### src/rtl/kitchen_order_scheduler_if.sv
// kitchen_order_scheduler_if: table-side order handshake plus cook-station start/ready/done signals
interface kitchen_order_scheduler_if #(
  parameter int NUM_TABLES = 4,
  parameter int TABLE_W = 2,
  parameter int CNT_W = 3
);
  logic [NUM_TABLES-1:0] order_req;
  logic [NUM_TABLES-1:0] order_ack;
  logic cook_start;
  logic [TABLE_W-1:0] cook_table;
  logic food_ready;
  logic serve_done;
  logic serve_valid;
  logic [CNT_W-1:0] queue_count;
  logic queue_full;
  logic [1:0] state_out;
  modport master (
    output order_req, food_ready, serve_done,
    input order_ack, cook_start, cook_table, serve_valid, queue_count, queue_full, state_out
  );
  modport slave (
    input order_req, food_ready, serve_done,
    output order_ack, cook_start, cook_table, serve_valid, queue_count, queue_full, state_out
  );
endinterface

### src/rtl/kitchen_order_scheduler.sv
// kitchen_order_scheduler: round-robin order intake into a FIFO feeding a cook/ready/serve station FSM; ports clk, reset, bus (slave: order_req/ack, cook_start/table, food_ready, serve_done, serve_valid, queue_count/full, state_out)
module kitchen_order_scheduler #(
  parameter int NUM_TABLES = 4,
  parameter int TABLE_W = 2,
  parameter int QUEUE_DEPTH = 4,
  parameter int CNT_W = 3
) (
  input logic clk,
  input logic reset,
  kitchen_order_scheduler_if.slave bus
);
  localparam int PTR_W = CNT_W - 1;
  typedef enum logic [1:0] {IDLE = 2'b00, COOK = 2'b01, READY = 2'b10} state_t;
  state_t state, state_next;
  logic [TABLE_W-1:0] rr, grant, idx;
  logic [TABLE_W-1:0] mem [QUEUE_DEPTH];
  logic [PTR_W-1:0] wr_ptr, rd_ptr;
  logic [CNT_W-1:0] count;
  logic [NUM_TABLES-1:0] eligible;
  logic found, full, push, pop;
  assign full = count == CNT_W'(QUEUE_DEPTH);
  // a table acked this cycle is still holding its request, so mask it out
  assign eligible = bus.order_req & ~bus.order_ack;
  assign push = found && !full;
  assign bus.queue_count = count;
  assign bus.queue_full = full;
  assign bus.state_out = state;
  assign bus.serve_valid = state == READY;
  always_comb begin
    found = 1'b0;
    grant = rr;
    idx = rr;
    for (int i = 0; i < NUM_TABLES; i++) begin
      idx = rr + TABLE_W'(i);
      if (!found && eligible[idx]) begin
        found = 1'b1;
        grant = idx;
      end
    end
  end
  always_comb begin
    pop = state == IDLE && count != '0;
    state_next = IDLE;
    case (state)
      IDLE: state_next = pop ? COOK : IDLE;
      COOK: state_next = bus.food_ready ? READY : COOK;
      READY: state_next = bus.serve_done ? IDLE : READY;
      default: state_next = IDLE;
    endcase
  end
  always_ff @(posedge clk)
    if (push && !reset) mem[wr_ptr] <= grant;
  always_ff @(posedge clk) begin
    if (reset) begin
      state <= IDLE;
      rr <= '0;
      wr_ptr <= '0;
      rd_ptr <= '0;
      count <= '0;
      bus.order_ack <= '0;
      bus.cook_start <= 1'b0;
      bus.cook_table <= '0;
    end else begin
      state <= state_next;
      count <= count + CNT_W'(push) - CNT_W'(pop);
      bus.order_ack <= push ? NUM_TABLES'(1) << grant : '0;
      bus.cook_start <= pop;
      if (push) begin
        wr_ptr <= wr_ptr + PTR_W'(1);
        rr <= grant + TABLE_W'(1);
      end
      if (pop) begin
        rd_ptr <= rd_ptr + PTR_W'(1);
        bus.cook_table <= mem[rd_ptr];
      end
    end
  end
endmodule

### src/flat_wrapper.sv
// flat-port wrapper written by rule: the top's interface ports become plain ports
module kitchen_order_scheduler_flat 
#(
  parameter int NUM_TABLES = 4,
  parameter int TABLE_W = 2,
  parameter int QUEUE_DEPTH = 4,
  parameter int CNT_W = 3
)
  (clk, reset, bus_order_req, bus_food_ready, bus_serve_done, bus_order_ack, bus_cook_start, bus_cook_table, bus_serve_valid, bus_queue_count, bus_queue_full, bus_state_out);
  kitchen_order_scheduler_if #(.NUM_TABLES(NUM_TABLES), .TABLE_W(TABLE_W), .CNT_W(CNT_W)) bus_i ();
  input logic clk;
  input logic reset;
  input wire logic [$bits(bus_i.order_req)-1:0] bus_order_req;
  input wire logic [$bits(bus_i.food_ready)-1:0] bus_food_ready;
  input wire logic [$bits(bus_i.serve_done)-1:0] bus_serve_done;
  output wire logic [$bits(bus_i.order_ack)-1:0] bus_order_ack;
  output wire logic [$bits(bus_i.cook_start)-1:0] bus_cook_start;
  output wire logic [$bits(bus_i.cook_table)-1:0] bus_cook_table;
  output wire logic [$bits(bus_i.serve_valid)-1:0] bus_serve_valid;
  output wire logic [$bits(bus_i.queue_count)-1:0] bus_queue_count;
  output wire logic [$bits(bus_i.queue_full)-1:0] bus_queue_full;
  output wire logic [$bits(bus_i.state_out)-1:0] bus_state_out;
  assign bus_i.order_req = bus_order_req;
  assign bus_i.food_ready = bus_food_ready;
  assign bus_i.serve_done = bus_serve_done;
  assign bus_order_ack = bus_i.order_ack;
  assign bus_cook_start = bus_i.cook_start;
  assign bus_cook_table = bus_i.cook_table;
  assign bus_serve_valid = bus_i.serve_valid;
  assign bus_queue_count = bus_i.queue_count;
  assign bus_queue_full = bus_i.queue_full;
  assign bus_state_out = bus_i.state_out;
  kitchen_order_scheduler #(.NUM_TABLES(NUM_TABLES), .TABLE_W(TABLE_W), .QUEUE_DEPTH(QUEUE_DEPTH), .CNT_W(CNT_W)) u_core (.clk(clk), .reset(reset), .bus(bus_i));
endmodule
### config.mk
export PLATFORM = ihp-sg13g2
export DESIGN_NAME = kitchen_order_scheduler_flat
export DESIGN_NICKNAME = d
export VERILOG_FILES = /design/src/rtl/kitchen_order_scheduler_if.sv /design/src/rtl/kitchen_order_scheduler.sv /design/src/flat_wrapper.sv
export SDC_FILE = /design/constraint.sdc
export NUM_CORES = 1
export LEC_CHECK = 0
export BUFFER_PORTS_ARGS = -buffer_cell sg13g2_buf_2
export CORE_MARGIN = 20
export CORE_UTILIZATION = 55
export CTS_CLUSTER_SIZE = 5
export DETAILED_ROUTE_END_ITERATION = 12
export HOLD_SLACK_MARGIN = 0.12
export PLACE_DENSITY_LB_ADDON = 0.1
export SLEW_MARGIN = 20
export SYNTH_ARGS = -nofsm -noshare
export SYNTH_HDL_FRONTEND = slang
export SYNTH_SLANG_ARGS = --single-unit
### constraint.sdc
create_clock -name clk -period 1.6 [get_ports clk]
set_input_delay 0.32 -clock clk [delete_from_list [all_inputs] [get_ports clk]]
set_output_delay 0.32 -clock clk [all_outputs]
set_load 0.01 [all_outputs]
**After elaboration in Yosys (flattened, before gate mapping)**

Memories as Yosys holds them, arrays and structs flattened. A register that Yosys moved wholly into a read port is not among the register bits.
Cells that the tools add are included.

- Register bits after elaboration: 16
- Bits in writable memories: 8
- Bits of input ports: 8
- Output and inout bits: 14
- Word-level logic and storage cells: 62
- Memories: 1

Memories:

| name | words | width | rd ports | clocked after Yosys merged registers in | write ports | RTL line | text |
|---|---|---|---|---|---|---|---|
| u_core.mem | 4 | 2 | 1 | 1 | 1 | kitchen_order_scheduler.sv:16 | `logic [TABLE_W-1:0] mem [QUEUE_DEPTH];` |

- Add/sub/neg operators: 8
- Order comparisons: 4
- Equal/unequal tests: 3
- Shift-type cells: 1
- Mux-type cells: 21
- Bitwise operators: 3
- Reductions and logical operators: 14

Operators by type and width:

| operator | number |
|---|---|
| < comparator 2 x 3 -> 1 bit, second input constant | 4 |
| two-way mux 1 bit | 11 |
| two-way mux 2 bit | 5 |
| adder 2 x 1 -> 2 bit, second input constant | 4 |
| binary-select mux 1 bit (select 2 bit) | 4 |
| logical AND 1 bit | 6 |
| case mux 2 bit (3 select lines) | 1 |
| logical NOT 1 bit | 5 |
| adder 2 bit, second input constant | 2 |
| AND 4 bit | 1 |
| NOT 4 bit | 1 |
| << shifter 1 x 2 -> 4 bit, first input constant | 1 |
| adder 3 x 1 -> 3 bit | 1 |
| equality test 3 bit, second input constant | 1 |
| nonzero test 3 bit | 1 |
| subtractor 3 x 1 -> 3 bit | 1 |
| equality test 2 x 1 -> 1 bit, second input constant | 1 |
| equality test 2 bit, second input constant | 1 |
| logical NOT 2 bit | 1 |
| OR reduction 2 bit | 1 |
| NOT 1 bit | 1 |

**Depth between registers and ports, before layout**

Gate-level depths: netlist (run 1).

- Word-level depth: 18
- Depth in mapped cells: 7
- Mapped depth without buffers: 6

**Worst setup path after synthesis (run 1)**

No wires, ideal clock.

- Kind: input to register
- Start point: input port bus_order_req[2]
- End point: memory u_core.mem[0][1]
- Setup time: 123 ps
- Arrival time: 994 ps
- Data required time: 1477 ps
- Slack: 484 ps
- Stages on the path: 6
- Path buffers: 1
- Cells stage by stage: nand2b_2 -> and4_2 -> or2_1 -> buf_8 -> nor4_2 -> mux2_1

- Cells in the longest elaborated chain, start to end: 17
- Elaborated cells on any way between the ends: 26
- Classes of those cells: mux: 17; bitwise: 1; reduce/logical: 8

Ends and longest elaborated chain:

| element | RTL line | text |
|---|---|---|
| start, declared | flat_wrapper.sv:13 | `input wire logic [$bits(bus_i.order_req)-1:0] bus_order_req;` |
| AND 4 bit (*) | kitchen_order_scheduler.sv:23 | `assign eligible = bus.order_req & ~bus.order_ack;` |
| binary-select mux 1 bit (select 2 bit) | kitchen_order_scheduler.sv:35 | `if (!found && eligible[idx]) begin` |
| two-way mux 1 bit (not written as such) | kitchen_order_scheduler.sv:35 |  |
| two-way mux 1 bit | kitchen_order_scheduler.sv:35 |  |
| logical NOT 1 bit | kitchen_order_scheduler.sv:35 |  |
| logical AND 1 bit | kitchen_order_scheduler.sv:35 |  |
| two-way mux 1 bit | kitchen_order_scheduler.sv:35 |  |
| logical NOT 1 bit | kitchen_order_scheduler.sv:35 |  |
| logical AND 1 bit | kitchen_order_scheduler.sv:35 |  |
| two-way mux 1 bit | kitchen_order_scheduler.sv:35 |  |
| logical NOT 1 bit | kitchen_order_scheduler.sv:35 |  |
| logical AND 1 bit | kitchen_order_scheduler.sv:35 |  |
| two-way mux 1 bit | kitchen_order_scheduler.sv:35 |  |
| logical AND 1 bit | kitchen_order_scheduler.sv:24 | `assign push = found && !full;` |
| logical AND 1 bit | kitchen_order_scheduler.sv:52 | `if (push && !reset) mem[wr_ptr] <= grant;` |
| two-way mux 1 bit | kitchen_order_scheduler.sv:52 |  |
| two-way mux 1 bit (not written as such) | kitchen_order_scheduler.sv:52 |  |
| end, declared | kitchen_order_scheduler.sv:16 |  |

Every way passes the cells marked *; elsewhere a longest branch is shown, timed or not. The select of a mux whose other input is x is not followed.

**Worst setup path after layout (run 1)**

- Start point: register u_core.count[0] (netlist: u_core.bus.queue_count[0])
- End point: memory u_core.mem[2][0]

- Cells in the longest elaborated chain, start to end: 6

Ends and longest elaborated chain:

| element | RTL line | text |
|---|---|---|
| start, declared | kitchen_order_scheduler.sv:18 | `logic [CNT_W-1:0] count;` |
| start signal, assigned | kitchen_order_scheduler.sv:65 | `count <= count + CNT_W'(push) - CNT_W'(pop);` |
| equality test 3 bit | kitchen_order_scheduler.sv:21 | `assign full = count == CNT_W'(QUEUE_DEPTH);` |
| logical NOT 1 bit | kitchen_order_scheduler.sv:24 |  |
| logical AND 1 bit | kitchen_order_scheduler.sv:24 |  |
| logical AND 1 bit | kitchen_order_scheduler.sv:52 |  |
| two-way mux 1 bit | kitchen_order_scheduler.sv:52 |  |
| two-way mux 1 bit (not written as such) | kitchen_order_scheduler.sv:52 |  |

Every way passes these cells.

==> tab_implementation.tex, run 1 <==
\begin{tabular}{lr}
\hline
Metric & Value \\
\hline
\multicolumn{2}{l}{\textbf{Status}} \\
Outcome & finished, final reports clean \\
\multicolumn{2}{l}{\textbf{Synth}} \\
YS warnings & 1 \\
Register bit count reported by yosys & 26 \\
Synth Instances & $\sim$130 \\
Number of different library cells in the post-synthesis netlist & 29 \\
Syn Area/Cell & 18.5 um\^{}2 \\
Sequential element share of the synthesized area & 0.518 \\
Cell Area, Synth & approximately 2500 um\^{}2 \\
\multicolumn{2}{l}{\textbf{Die}} \\
Standard-cell rows & 16 \\
Number of placed I/O pins & 22 \\
Initial Utilization & 0.613 \\
Inserted tap cell count & 0 \\
Core area & about 4000 um\^{}2 \\
Chip width & 107 um \\
Overall die area & about 11000 um\^{}2 \\
Die H & about 110 um \\
\multicolumn{2}{l}{\textbf{GRT}} \\
First-pass GRT wire length & about 6.4 mm \\
Largest net degree at the start of global routing & 9 \\
Remaining global-route overflow & 0 \\
Number of global-route vias before repair & 1000 \\
Number of antenna violations at the first check in global routing & 0 \\
Total routing usage reported by global routing & 0.0531 \\
\multicolumn{2}{l}{\textbf{Routing}} \\
Number of vias per cell & 5.49 \\
Detailed router's first-iteration violation count & between 60 and 70 \\
Routed WL & between 4 and 5 mm \\
Average wire per standard cell & 21.7 um \\
Vias & around 1000 \\
Remaining number of nets flagged by the antenna check after routing & 0 \\
Total length of routed Metal3 wires & approximately 1.5 mm \\
Metal4 Wirelength & $\sim$54 um \\
Highest metal used & Metal4 \\
Routed length on Metal2 & $\sim$2.5 mm \\
Number of iterations in the first detailed-routing pass & 4 \\
Post-route DRC & 0 \\
\multicolumn{2}{l}{\textbf{Worst setup path}} \\
Worst-path fanout max & 8 \\
Source of the worst register-to-register timing path & u\_core.bus.queue\_count[0]\$\_SDFF\_PP0\_ \\
Required time of the worst setup path & between 1500 and 2000 ps \\
Critical path arrival & around 1400 ps \\
CP startpoint & u\_core.bus.queue\_count[0]\$\_SDFF\_PP0\_ \\
Worst reg-to-reg setup slack & between 300 and 400 ps \\
Kind of critical path & register to register \\
Critical path capture point type & register \\
Launching element type of the critical path & register \\
Number of cells on the worst reg-to-reg path & 5 \\
\multicolumn{2}{l}{\textbf{Timing}} \\
Final setup violation count & 0 \\
Clk\_skew & 3.98 ps \\
Final period demand of the worst path & 1250 ps \\
Transition time at the pin with the least slew margin & about 330 ps \\
Final hold violation count & 0 \\
Final slew viol count & 0 \\
Unrepaired setup endpoints after global routing & no \\
Peak clock frequency supported by timing & around 800 MHz \\
Tcrit/Tclk final & 0.782 \\
Setup TNS Final & 0 ps \\
Max-fanout violation count & 0 \\
Max\_slew headroom & 0.867 \\
\multicolumn{2}{l}{\textbf{Clock tree}} \\
Post-CTS Setup Inserts & 0 \\
Post-CTS clock slew at the launch and capture registers of the worst setup and hold paths & $\sim$70 ps \\
TritonCTS sink count & 26 \\
Clock tree buffer depth & 2 \\
Clock H-tree levels & 2 \\
Root Buffer & sg13g2\_buf\_2 \\
Hold bufs inserted after CTS & 0 \\
Cts bufs inserted & 5 \\
Clock latency reported for the late side of the worst-skew pair & 210 ps \\
Post-CTS sizing & 0 \\
CTS tree & done \\
\multicolumn{2}{l}{\textbf{Finish}} \\
Most frequent cells in the layout & 26 x sg13g2\_buf\_2, 26 x sg13g2\_dfrbpq\_1, 26 x sg13g2\_tiehi \\
Proportion of layout cells with a drive suffix above 1 & 0.184 \\
Non-filler instance count after layout & approximately 190 \\
Layout area overhead & 15.7\% \\
Net count of the finished layout & roughly 190 \\
Number of diodes & 0 \\
\multicolumn{2}{l}{\textbf{Place}} \\
Routability Congestion & approximately 0.45 \\
DPL Wire Length & 3.22 mm \\
Cell count after placement & between 150 and 200 \\
Buffers on Ports & 21 \\
\multicolumn{2}{l}{\textbf{Job}} \\
Max-capacitance violation count & 0 \\
\multicolumn{2}{l}{\textbf{Power and ir drop}} \\
Power density cells & between 700 and 800 nW/um\^{}2 \\
Static leakage & about 87 nW \\
Max IR drop VDD & between 0.006 and 0.007 V \\
\multicolumn{2}{l}{\textbf{Worst hold path}} \\
Worst hold path startpoint & reset \\
Worst hold stages & 2 \\
Hold crit path type & primary input to register \\
\hline
\end{tabular}
==> final cells by class <==
| cell class | instances | area (um^2) |
|---|---|---|
| Timing Repair Buffer | 25 | 220 |
| Clock inverter | 2 | 10.9 |
| Clock buffer | 5 | 45.4 |
| Sequential cell | 26 | 1270 |
| Inverter | 6 | 32.7 |
| Fill cell | 188 | 1160 |
| Multi-Input combinational cell | 95 | 1070 |
| Tie cell | 26 | 189 |
==> cells in the mapped netlist <==
cell | instances | area share
sg13g2_inv_1 | 6 | 0.013
sg13g2_and4_2 | 1 | 0.0066
sg13g2_mux4_1 | 2 | 0.031
sg13g2_nor3_2 | 1 | 0.0066
sg13g2_nor4_1 | 1 | 0.0044
sg13g2_mux2_1 | 9 | 0.066
sg13g2_nor2b_2 | 1 | 0.0052
sg13g2_and4_1 | 1 | 0.0059
sg13g2_or2_1 | 2 | 0.0074
sg13g2_nor2b_1 | 9 | 0.033
sg13g2_a21oi_1 | 6 | 0.022
sg13g2_nand2_1 | 7 | 0.021
sg13g2_nor2_1 | 19 | 0.056
sg13g2_nand2b_1 | 6 | 0.022
sg13g2_tiehi | 1 | 0.0030
sg13g2_and2_1 | 3 | 0.011
sg13g2_a22oi_1 | 4 | 0.018
sg13g2_a221oi_1 | 2 | 0.012
sg13g2_buf_8 | 2 | 0.019
sg13g2_nand2b_2 | 3 | 0.018
sg13g2_buf_2 | 2 | 0.0074
sg13g2_nor3_1 | 2 | 0.0074
sg13g2_buf_1 | 1 | 0.0030
sg13g2_and3_1 | 1 | 0.0052
sg13g2_dfrbpq_1 | 26 | 0.52
sg13g2_nand3_1 | 1 | 0.0037
sg13g2_o21ai_1 | 7 | 0.026
sg13g2_nor4_2 | 2 | 0.018
sg13g2_xnor2_1 | 5 | 0.030
==> power by group <==
| part | internal, W | switching, W | total (W) |
|---|---|---|---|
| Clock | 0.0000666 | 0.000131 | 0.000198 |
| Sequential | 0.00119 | 0.000125 | 0.00131 |
| Combinational | 0.000322 | 0.000297 | 0.000619 |
==> path summary, 6_finish.rpt <==
path                                                              end
worst min-delay path            u_core.bus.cook_table[0]$_SDFFE_PP0P_
worst max register to register             u_core.mem[2][0]$_DFFE_PP_
worst min register to register  u_core.bus.cook_table[0]$_SDFFE_PP0P_
worst max-delay path                       u_core.mem[2][0]$_DFFE_PP_
==> registers in the layout, summed over array words and instances, names as in the netlist <==
name / cells
u_core.mem: 8
u_core.bus.state_out: 2
u_core.rd_ptr: 2
u_core.bus.cook_table: 2
u_core.wr_ptr: 2
u_core.bus.cook_start: 1
u_core.bus.order_ack: 4
u_core.rr: 2
u_core.bus.queue_count: 3
==> stage by stage <==
stage	instance area (um^2)	setup WS, ps	hold WS [ps]	total power (W)	util
after floorplan	2640	484	299	0.00177	-
after global placement	2790	322	287	0.00192	0.695
after detailed placement	2790	267	288	0.00195	0.695
after CTS	2840	360	277	0.00214	0.709
after global routing	2840	261	276	0.00225	0.709
final	2840	349	283	0.00213	0.709
==> logic make-up (layout without fill, tap and decap cells) <==
| kind of cell | after synthesis | in the layout | share of synthesized area |
|---|---|---|---|
| flip-flops | 26 | 26 | 0.518 |
| multiplexers | 11 | 11 | 0.0975 |
| buffers and inverters | 11 | 38 | 0.0428 |
| AO/OA/AOI/OAI | 19 | 19 | 0.0775 |
| other | 1 | 26 | 0.00295 |
| AND/OR/NAND/NOR | 60 | 60 | 0.231 |
| XOR/XNOR | 5 | 5 | 0.0295 |
==> routing by layer <==
layer	up-vias	global-route usage
Metal2	451	0.149
Metal4	0	0
Metal5	-	0
Metal1	549	-
Metal3	16	0.0734
==> worst max-delay path, cell delays in order (launching register included) <==
cell,delay (ps)
sg13g2_dfrbpq_1,280
sg13g2_nor2_1,80
sg13g2_and2_1,120
sg13g2_or2_1,210
sg13g2_nor4_2,230
sg13g2_mux2_1,220
(Power assumes the default switching activity.)
==> run 2: changes to the inputs <==
==> constraint.sdc (replaced) <==
create_clock -name clk -period 1.2 [get_ports clk]
set_input_delay 0.24 -clock clk [delete_from_list [all_inputs] [get_ports clk]]
set_output_delay 0.24 -clock clk [all_outputs]
set_load 0.01 [all_outputs]
==> tab_implementation.tex, run 2 (synthesized netlist as in run 1, its figures left out) <==
\begin{tabular}{lr}
\hline
Metric & Value \\
\hline
\multicolumn{2}{l}{\textbf{Routing}} \\
Vias & 1061 (+4.4\%) \\
Average wire per standard cell & 21.2 um (-2.5\%) \\
Remaining number of nets flagged by the antenna check after routing & 0 (unchanged) \\
Post-route DRC & 0 (unchanged) \\
Number of vias per cell & 5.44 (-0.93\%) \\
Routed WL & 4.13 mm (+2.8\%) \\
Number of iterations in the first detailed-routing pass & 4 (unchanged) \\
Detailed router's first-iteration violation count & 58 (-11\%) \\
\multicolumn{2}{l}{\textbf{Worst setup path}} \\
Cells along the critical path & nand2b\_2 > and4\_2 > or2\_2 > nor4\_2 > mux2\_1 \\
Buffers \& Inverters on Critical Path & 0 (unchanged) \\
Worst reg-to-reg setup slack & 60 ps (-290 ps) \\
Reg-to-reg critical path endpoint & u\_core.mem[2][1]\$\_DFFE\_PP\_ \\
CP endpoint & u\_core.mem[2][1]\$\_DFFE\_PP\_ \\
CP startpoint & u\_core.bus.order\_ack[0]\$\_SDFF\_PP0\_ \\
Worst-path fanout max & 6 (-2) \\
Crit. path cell count & 5 (unchanged) \\
Critical path capture point type & register \\
Number of cells on the worst reg-to-reg path & 5 (unchanged) \\
Launching element type of the critical path & register \\
Critical path arrival & 1230 ps (-120 ps) \\
Slowest library cell on the worst path & sg13g2\_dfrbpq\_1 \\
Max incr delay on CP & 210 ps (-70 ps) \\
Cell family with the largest share of critical-path delay & simple AND/OR/NAND/NOR gates \\
Source of the worst register-to-register timing path & u\_core.bus.order\_ack[0]\$\_SDFF\_PP0\_ \\
Kind of critical path & register to register \\
Required time of the worst setup path & 1290 ps (-410 ps) \\
\multicolumn{2}{l}{\textbf{Clock tree}} \\
CTS tree & done \\
Post-CTS clock slew at the launch and capture registers of the worst setup and hold paths & 80 ps (about the same) \\
TritonCTS sink count & 26 (unchanged) \\
Clock tree buffer depth & 2 (unchanged) \\
Hold bufs inserted after CTS & 0 (unchanged) \\
Clock H-tree levels & 2 (unchanged) \\
Root Buffer & sg13g2\_buf\_2 \\
Cts bufs inserted & 5 (unchanged) \\
Clock latency reported for the late side of the worst-skew pair & 200 ps (about the same) \\
\multicolumn{2}{l}{\textbf{GRT}} \\
Total routing usage reported by global routing & 0.0513 (-0.00178) \\
First-pass GRT wire length & 6.20 mm (-3.0\%) \\
Number of antenna violations at the first check in global routing & 0 (unchanged) \\
Remaining global-route overflow & 0 (unchanged) \\
Number of global-route vias before repair & 969 (-3.1\%) \\
Largest net degree at the start of global routing & 9 (unchanged) \\
\multicolumn{2}{l}{\textbf{Finish}} \\
Utilization after layout & 0.731 (+0.0217) \\
Proportion of layout cells with a drive suffix above 1 & 0.205 (+0.0213) \\
Most frequent cells in the layout & 26 x sg13g2\_buf\_2, 26 x sg13g2\_tiehi, 24 x sg13g2\_dfrbpq\_1 \\
Number of diodes & 0 (unchanged) \\
Layout area overhead & 19.2\% \\
Most flop-heavy register & u\_core.mem \\
Filler Cell Count & 181 (-3.7\%) \\
Max reg flops & 8 (unchanged) \\
Net count of the finished layout & 203 (+5.2\%) \\
\multicolumn{2}{l}{\textbf{Timing}} \\
Tcrit/Tclk final & 0.951 (+0.169) \\
Peak clock frequency supported by timing & 876 MHz (+9.6\%) \\
Final hold violation count & 0 (unchanged) \\
Setup TNS Final & 0 ps (unchanged) \\
Max-fanout violation count & 0 (unchanged) \\
Final setup violation count & 0 (unchanged) \\
Transition time at the pin with the least slew margin & 205 ps (-128 ps) \\
Max\_slew headroom & 0.918 (+0.0511) \\
Final slew viol count & 0 (unchanged) \\
Final period demand of the worst path & 1140 ps (-110 ps) \\
Clk\_skew & 8.97 ps (+4.98 ps) \\
\multicolumn{2}{l}{\textbf{Job}} \\
Max-capacitance violation count & 0 (unchanged) \\
\multicolumn{2}{l}{\textbf{Place}} \\
Buffers on Ports & 21 (unchanged) \\
Routability Congestion & 0.453 (unchanged) \\
DPL Wire Length & 3.09 mm (-4.0\%) \\
\multicolumn{2}{l}{\textbf{Die}} \\
Chip width & 107 um (unchanged) \\
Inserted tap cell count & 0 (unchanged) \\
Overall die area & 11400 um\^{}2 (unchanged) \\
Initial Utilization & 0.613 (unchanged) \\
Number of placed I/O pins & 22 (unchanged) \\
Standard-cell rows & 16 (unchanged) \\
Core area & 4010 um\^{}2 (unchanged) \\
Die H & 107 um (unchanged) \\
\multicolumn{2}{l}{\textbf{Power and ir drop}} \\
Static leakage & 83.2 nW (-4.5\%) \\
Combinational cell fraction of total power & 0.309 (+0.018) \\
Internal portion of total power & 0.00213 W (+35\%) \\
Switching share of total power & 0.262 (+0.00251) \\
Power density cells & 987 nW/um\^{}2 (+32\%) \\
Max IR drop VDD & 0.00701 V (+11\%) \\
Reg power frac & 0.599 (-0.017) \\
Switching power summed over all nets & 0.000758 W (+37\%) \\
Clock power frac & 0.093 (about the same) \\
\multicolumn{2}{l}{\textbf{Worst hold path}} \\
Hold crit path type & primary input to register \\
Worst hold stages & 3 (+1) \\
\multicolumn{2}{l}{\textbf{Status}} \\
Outcome & finished, final reports clean \\
\hline
\end{tabular}
run 2: layout make-up:
type / count / area [um^2] / area share
inverters: 6 / 32.7 / 0.0112
clock buffers: 5 / 45.4 / 0.0155
clock inverters: 2 / 10.9 / 0.00372
flip-flops and latches: 26 / 1280 / 0.436
repair buffers: 35 / 292 / 0.0998
tie cells: 26 / 189 / 0.0644
multi-input cells: 95 / 1080 / 0.369
run 2: power by group through the flow:
stage / clock, W / sequential [W] / combinational [W]
2_1_floorplan: 0 / 0.00175 / 0.000613
3_3_place_gp: 0 / 0.00174 / 0.000853
3_5_place_dp: 0 / 0.00175 / 0.000867
4_1_cts: 0.000280 / 0.00172 / 0.000874
5_1_grt: 0.000311 / 0.00175 / 0.000985
6_report: 0.000268 / 0.00173 / 0.000892
run 2: worst min path at each step:
stage                                                 end  slack [ps]                                  start
finish                 u_core.bus.state_out[1]$_SDFF_PP0_         220                         bus_food_ready
global route           u_core.bus.state_out[1]$_SDFF_PP0_         190                         bus_food_ready
CTS                    u_core.bus.state_out[1]$_SDFF_PP0_         200                         bus_food_ready
detailed placement  u_core.bus.cook_table[1]$_SDFFE_PP0P_         290  u_core.bus.cook_table[1]$_SDFFE_PP0P_
global placement    u_core.bus.cook_table[1]$_SDFFE_PP0P_         290  u_core.bus.cook_table[1]$_SDFFE_PP0P_
floorplan                      u_core.mem[1][0]$_DFFE_PP_         300             u_core.mem[1][0]$_DFFE_PP_
run 2: what timing repair did:
action                                 CTS  global route
setup buffers                            0             3
setup endpoints to repair                0             9
endpoints found under the hold margin    0             0
resized for setup                        0             6
run 2: worst register-to-register path: cells and delay by family (launching register included):
kind	cells	stage delay, ps
and+or+nand+nor	4	610
muxes	1	210
DFF	1	210
run 2: metal layers:
metal / wire, um / part of all wire / vias up / track usage
Metal5: 0 / 0 / - / 0
Metal4: 233 / 0.056 / 0 / 0
Metal3: 1470 / 0.36 / 43 / 0.0659
Metal2: 2430 / 0.59 / 446 / 0.151
Metal1: - / - / 572 / -
run 2: per-stage QoR:
stage | instance area (um^2) | hold WS [ps] | setup WS [ps] | instances | total power (W)
global placement | 2840 | 288 | 4.76 | 185 | 0.00259
global route | 2930 | 194 | -6.04 | 195 | 0.00305
floorplan | 2640 | 299 | 103 | 158 | 0.00236
finish | 2930 | 223 | 58.7 | 195 | 0.00289
detailed placement | 2840 | 291 | -16.6 | 185 | 0.00262
CTS | 2890 | 202 | 36.7 | 192 | 0.00288
==> run 3: changes to the inputs <==
--- a/config.mk
+++ b/config.mk
@@ -11,7 +11,8 @@
 export CTS_CLUSTER_SIZE = 5
 export DETAILED_ROUTE_END_ITERATION = 12
 export HOLD_SLACK_MARGIN = 0.12
-export PLACE_DENSITY_LB_ADDON = 0.1
+export PLACE_DENSITY = 0.76
+export REMOVE_ABC_BUFFERS = 1
 export SLEW_MARGIN = 20
 export SYNTH_ARGS = -nofsm -noshare
 export SYNTH_HDL_FRONTEND = slang
==> tab_implementation.tex, run 3 (synthesized netlist as in run 1, its figures left out) <==
\begin{tabular}{lr}
\hline
Metric & Value \\
\hline
\multicolumn{2}{l}{\textbf{Finish}} \\
Proportion of layout cells with a drive suffix above 1 & 0.188 (-0.0173) \\
Number of diodes & 0 (unchanged) \\
Utilization after layout & 0.732 (+0.00136) \\
Max reg flops & 8 (unchanged) \\
Most flop-heavy register & u\_core.mem \\
Non-filler instance count after layout & 197 (+1.0\%) \\
Most frequent cells in the layout & 26 x sg13g2\_buf\_2, 26 x sg13g2\_tiehi, 24 x sg13g2\_dfrbpq\_1 \\
Layout area overhead & 19.4\% \\
Net count of the finished layout & 205 (+0.99\%) \\
\multicolumn{2}{l}{\textbf{Routing}} \\
Routed WL & 4.20 mm (+1.7\%) \\
Metal4 Wirelength & 142 um (-39\%) \\
Routed length on Metal2 & 2.32 mm (-4.7\%) \\
Detailed router's first-iteration violation count & 71 (+22\%) \\
Number of iterations in the first detailed-routing pass & 4 (unchanged) \\
Remaining number of nets flagged by the antenna check after routing & 0 (unchanged) \\
Post-route DRC & 0 (unchanged) \\
Total length of routed Metal3 wires & 1.74 mm (+19\%) \\
Vias & 1110 (+4.6\%) \\
Average wire per standard cell & 21.3 um (+0.71\%) \\
Number of vias per cell & 5.63 (+3.6\%) \\
\multicolumn{2}{l}{\textbf{Clock tree}} \\
Clock tree buffer depth & 2 (unchanged) \\
Hold bufs inserted after CTS & 0 (unchanged) \\
Clock latency reported for the late side of the worst-skew pair & 210 ps (about the same) \\
Clock H-tree levels & 2 (unchanged) \\
CTS tree & done \\
Cts bufs inserted & 5 (unchanged) \\
TritonCTS sink count & 26 (unchanged) \\
Root Buffer & sg13g2\_buf\_2 \\
Post-CTS clock slew at the launch and capture registers of the worst setup and hold paths & 80 ps (about the same) \\
\multicolumn{2}{l}{\textbf{Timing}} \\
Final hold violation count & 0 (unchanged) \\
Transition time at the pin with the least slew margin & 215 ps (+9.76 ps) \\
Max-fanout violation count & 0 (unchanged) \\
Hold WS & 224 ps (+1.37 ps) \\
Max\_slew headroom & 0.914 (-0.00389) \\
Peak clock frequency supported by timing & 857 MHz (-2.2\%) \\
Final period demand of the worst path & 1170 ps (+25.9 ps) \\
Tcrit/Tclk final & 0.973 (+0.0216) \\
Final slew viol count & 0 (unchanged) \\
Clk\_skew & 7.00 ps (-1.97 ps) \\
Final setup violation count & 0 (unchanged) \\
\multicolumn{2}{l}{\textbf{GRT}} \\
Number of global-route vias before repair & 1075 (+11\%) \\
First-pass GRT wire length & 6.50 mm (+4.9\%) \\
Remaining global-route overflow & 0 (unchanged) \\
Largest net degree at the start of global routing & 9 (unchanged) \\
Total routing usage reported by global routing & 0.0532 (+0.00187) \\
Number of antenna violations at the first check in global routing & 0 (unchanged) \\
\multicolumn{2}{l}{\textbf{Worst setup path}} \\
Required time of the worst setup path & 1290 ps (about the same) \\
Critical path capture point type & register \\
Kind of critical path & register to register \\
Critical path arrival & 1260 ps (+30 ps) \\
Launching element type of the critical path & register \\
Number of cells on the worst reg-to-reg path & 5 (unchanged) \\
Worst reg-to-reg setup slack & 30 ps (-30 ps) \\
Worst-path fanout max & 7 (+1) \\
Source of the worst register-to-register timing path & u\_core.bus.order\_ack[0]\$\_SDFF\_PP0\_ \\
Reg-to-reg critical path endpoint & u\_core.mem[0][1]\$\_DFFE\_PP\_ \\
\multicolumn{2}{l}{\textbf{Worst hold path}} \\
Worst hold path startpoint & bus\_food\_ready \\
Capture endpoint of the worst hold path & u\_core.bus.state\_out[1]\$\_SDFF\_PP0\_ \\
Hold crit path type & primary input to register \\
Worst hold stages & 3 (unchanged) \\
\multicolumn{2}{l}{\textbf{Die}} \\
Number of placed I/O pins & 22 (unchanged) \\
Overall die area & 11400 um\^{}2 (unchanged) \\
Chip width & 107 um (unchanged) \\
Inserted tap cell count & 0 (unchanged) \\
Standard-cell rows & 16 (unchanged) \\
Core area & 4010 um\^{}2 (unchanged) \\
Initial Utilization & 0.613 (unchanged) \\
Die H & 107 um (unchanged) \\
\multicolumn{2}{l}{\textbf{Power and ir drop}} \\
Power density cells & 989 nW/um\^{}2 (+0.22\%) \\
Sum of internal, switching and leakage power & 0.00290 W (+0.40\%) \\
Static leakage & 82.3 nW (-1.0\%) \\
Max IR drop VDD & 0.00548 V (-22\%) \\
\multicolumn{2}{l}{\textbf{Place}} \\
DPL Wire Length & 3.18 mm (+2.7\%) \\
Routability Congestion & 0.472 (+4.1\%) \\
Buffers on Ports & 21 (unchanged) \\
Cell count after placement & 181 (-2.2\%) \\
\multicolumn{2}{l}{\textbf{Status}} \\
Outcome & finished, final reports clean \\
\multicolumn{2}{l}{\textbf{Job}} \\
Max-capacitance violation count & 0 (unchanged) \\
\hline
\end{tabular}
run 3: critical path: stages (launching register included):
cell and delay, ps:
sg13g2_dfrbpq_2 210, sg13g2_nand2b_2 120, sg13g2_and4_2 130, sg13g2_or2_2 190
sg13g2_nor4_2 200, sg13g2_mux2_1 210
run 3: final cells by class:
class                   instances  area [um^2]
clock buffers                   5         45.4
clock inverters                 2         10.9
fillers                       180         1070
inverters                       6         32.7
multi-input cells              95         1070
flip-flops and latches         26         1280
tie cells                      26          189
repair buffers                 37          307
run 3: metrics by stage:
step	area [um^2]	TNS (ps)	setup slack [ps]
floorplan	2570	0	87.7
finish	2930	0	32.8
detailed placement	2810	-7.08	-7.08
global placement	2810	0	47.1
CTS	2860	0	28.4
global route	2930	-6.86	-6.86
run 3: repair_timing:
action,in CTS,in global routing
setup buffers,0,9
gates resized for setup,0,3
setup endpoints to repair,0,6
run 3: power by group:
group | internal (W) | switching [W]
logic | 0.000461 | 0.000433
registers | 0.00158 | 0.000154
clock network | 0.0000891 | 0.000181
total | 0.00213 | 0.000768
run 3: per-layer routing:
metal   part of all wire  track usage  vias up
Metal3              0.41       0.0744       25
Metal5                 0            0        -
Metal2              0.55        0.148      509
Metal1                 -            -      576
Metal4             0.034            0        0
run 3: how the worst max path moves through the flow:
stage,start,endpoint,depth (start not counted)
2_1_floorplan,u_core.bus.queue_count[0]$_SDFF_PP0_,u_core.mem[0][1]$_DFFE_PP_,5
3_3_place_gp,bus_order_req[0],u_core.mem[0][1]$_DFFE_PP_,6
3_5_place_dp,bus_order_req[2],u_core.mem[0][1]$_DFFE_PP_,6
4_1_cts,u_core.bus.queue_count[1]$_SDFF_PP0_,u_core.mem[0][1]$_DFFE_PP_,5
5_1_grt,u_core.bus.order_ack[3]$_SDFF_PP0_,u_core.mem[0][1]$_DFFE_PP_,5
6_report,u_core.bus.order_ack[0]$_SDFF_PP0_,u_core.mem[0][1]$_DFFE_PP_,5
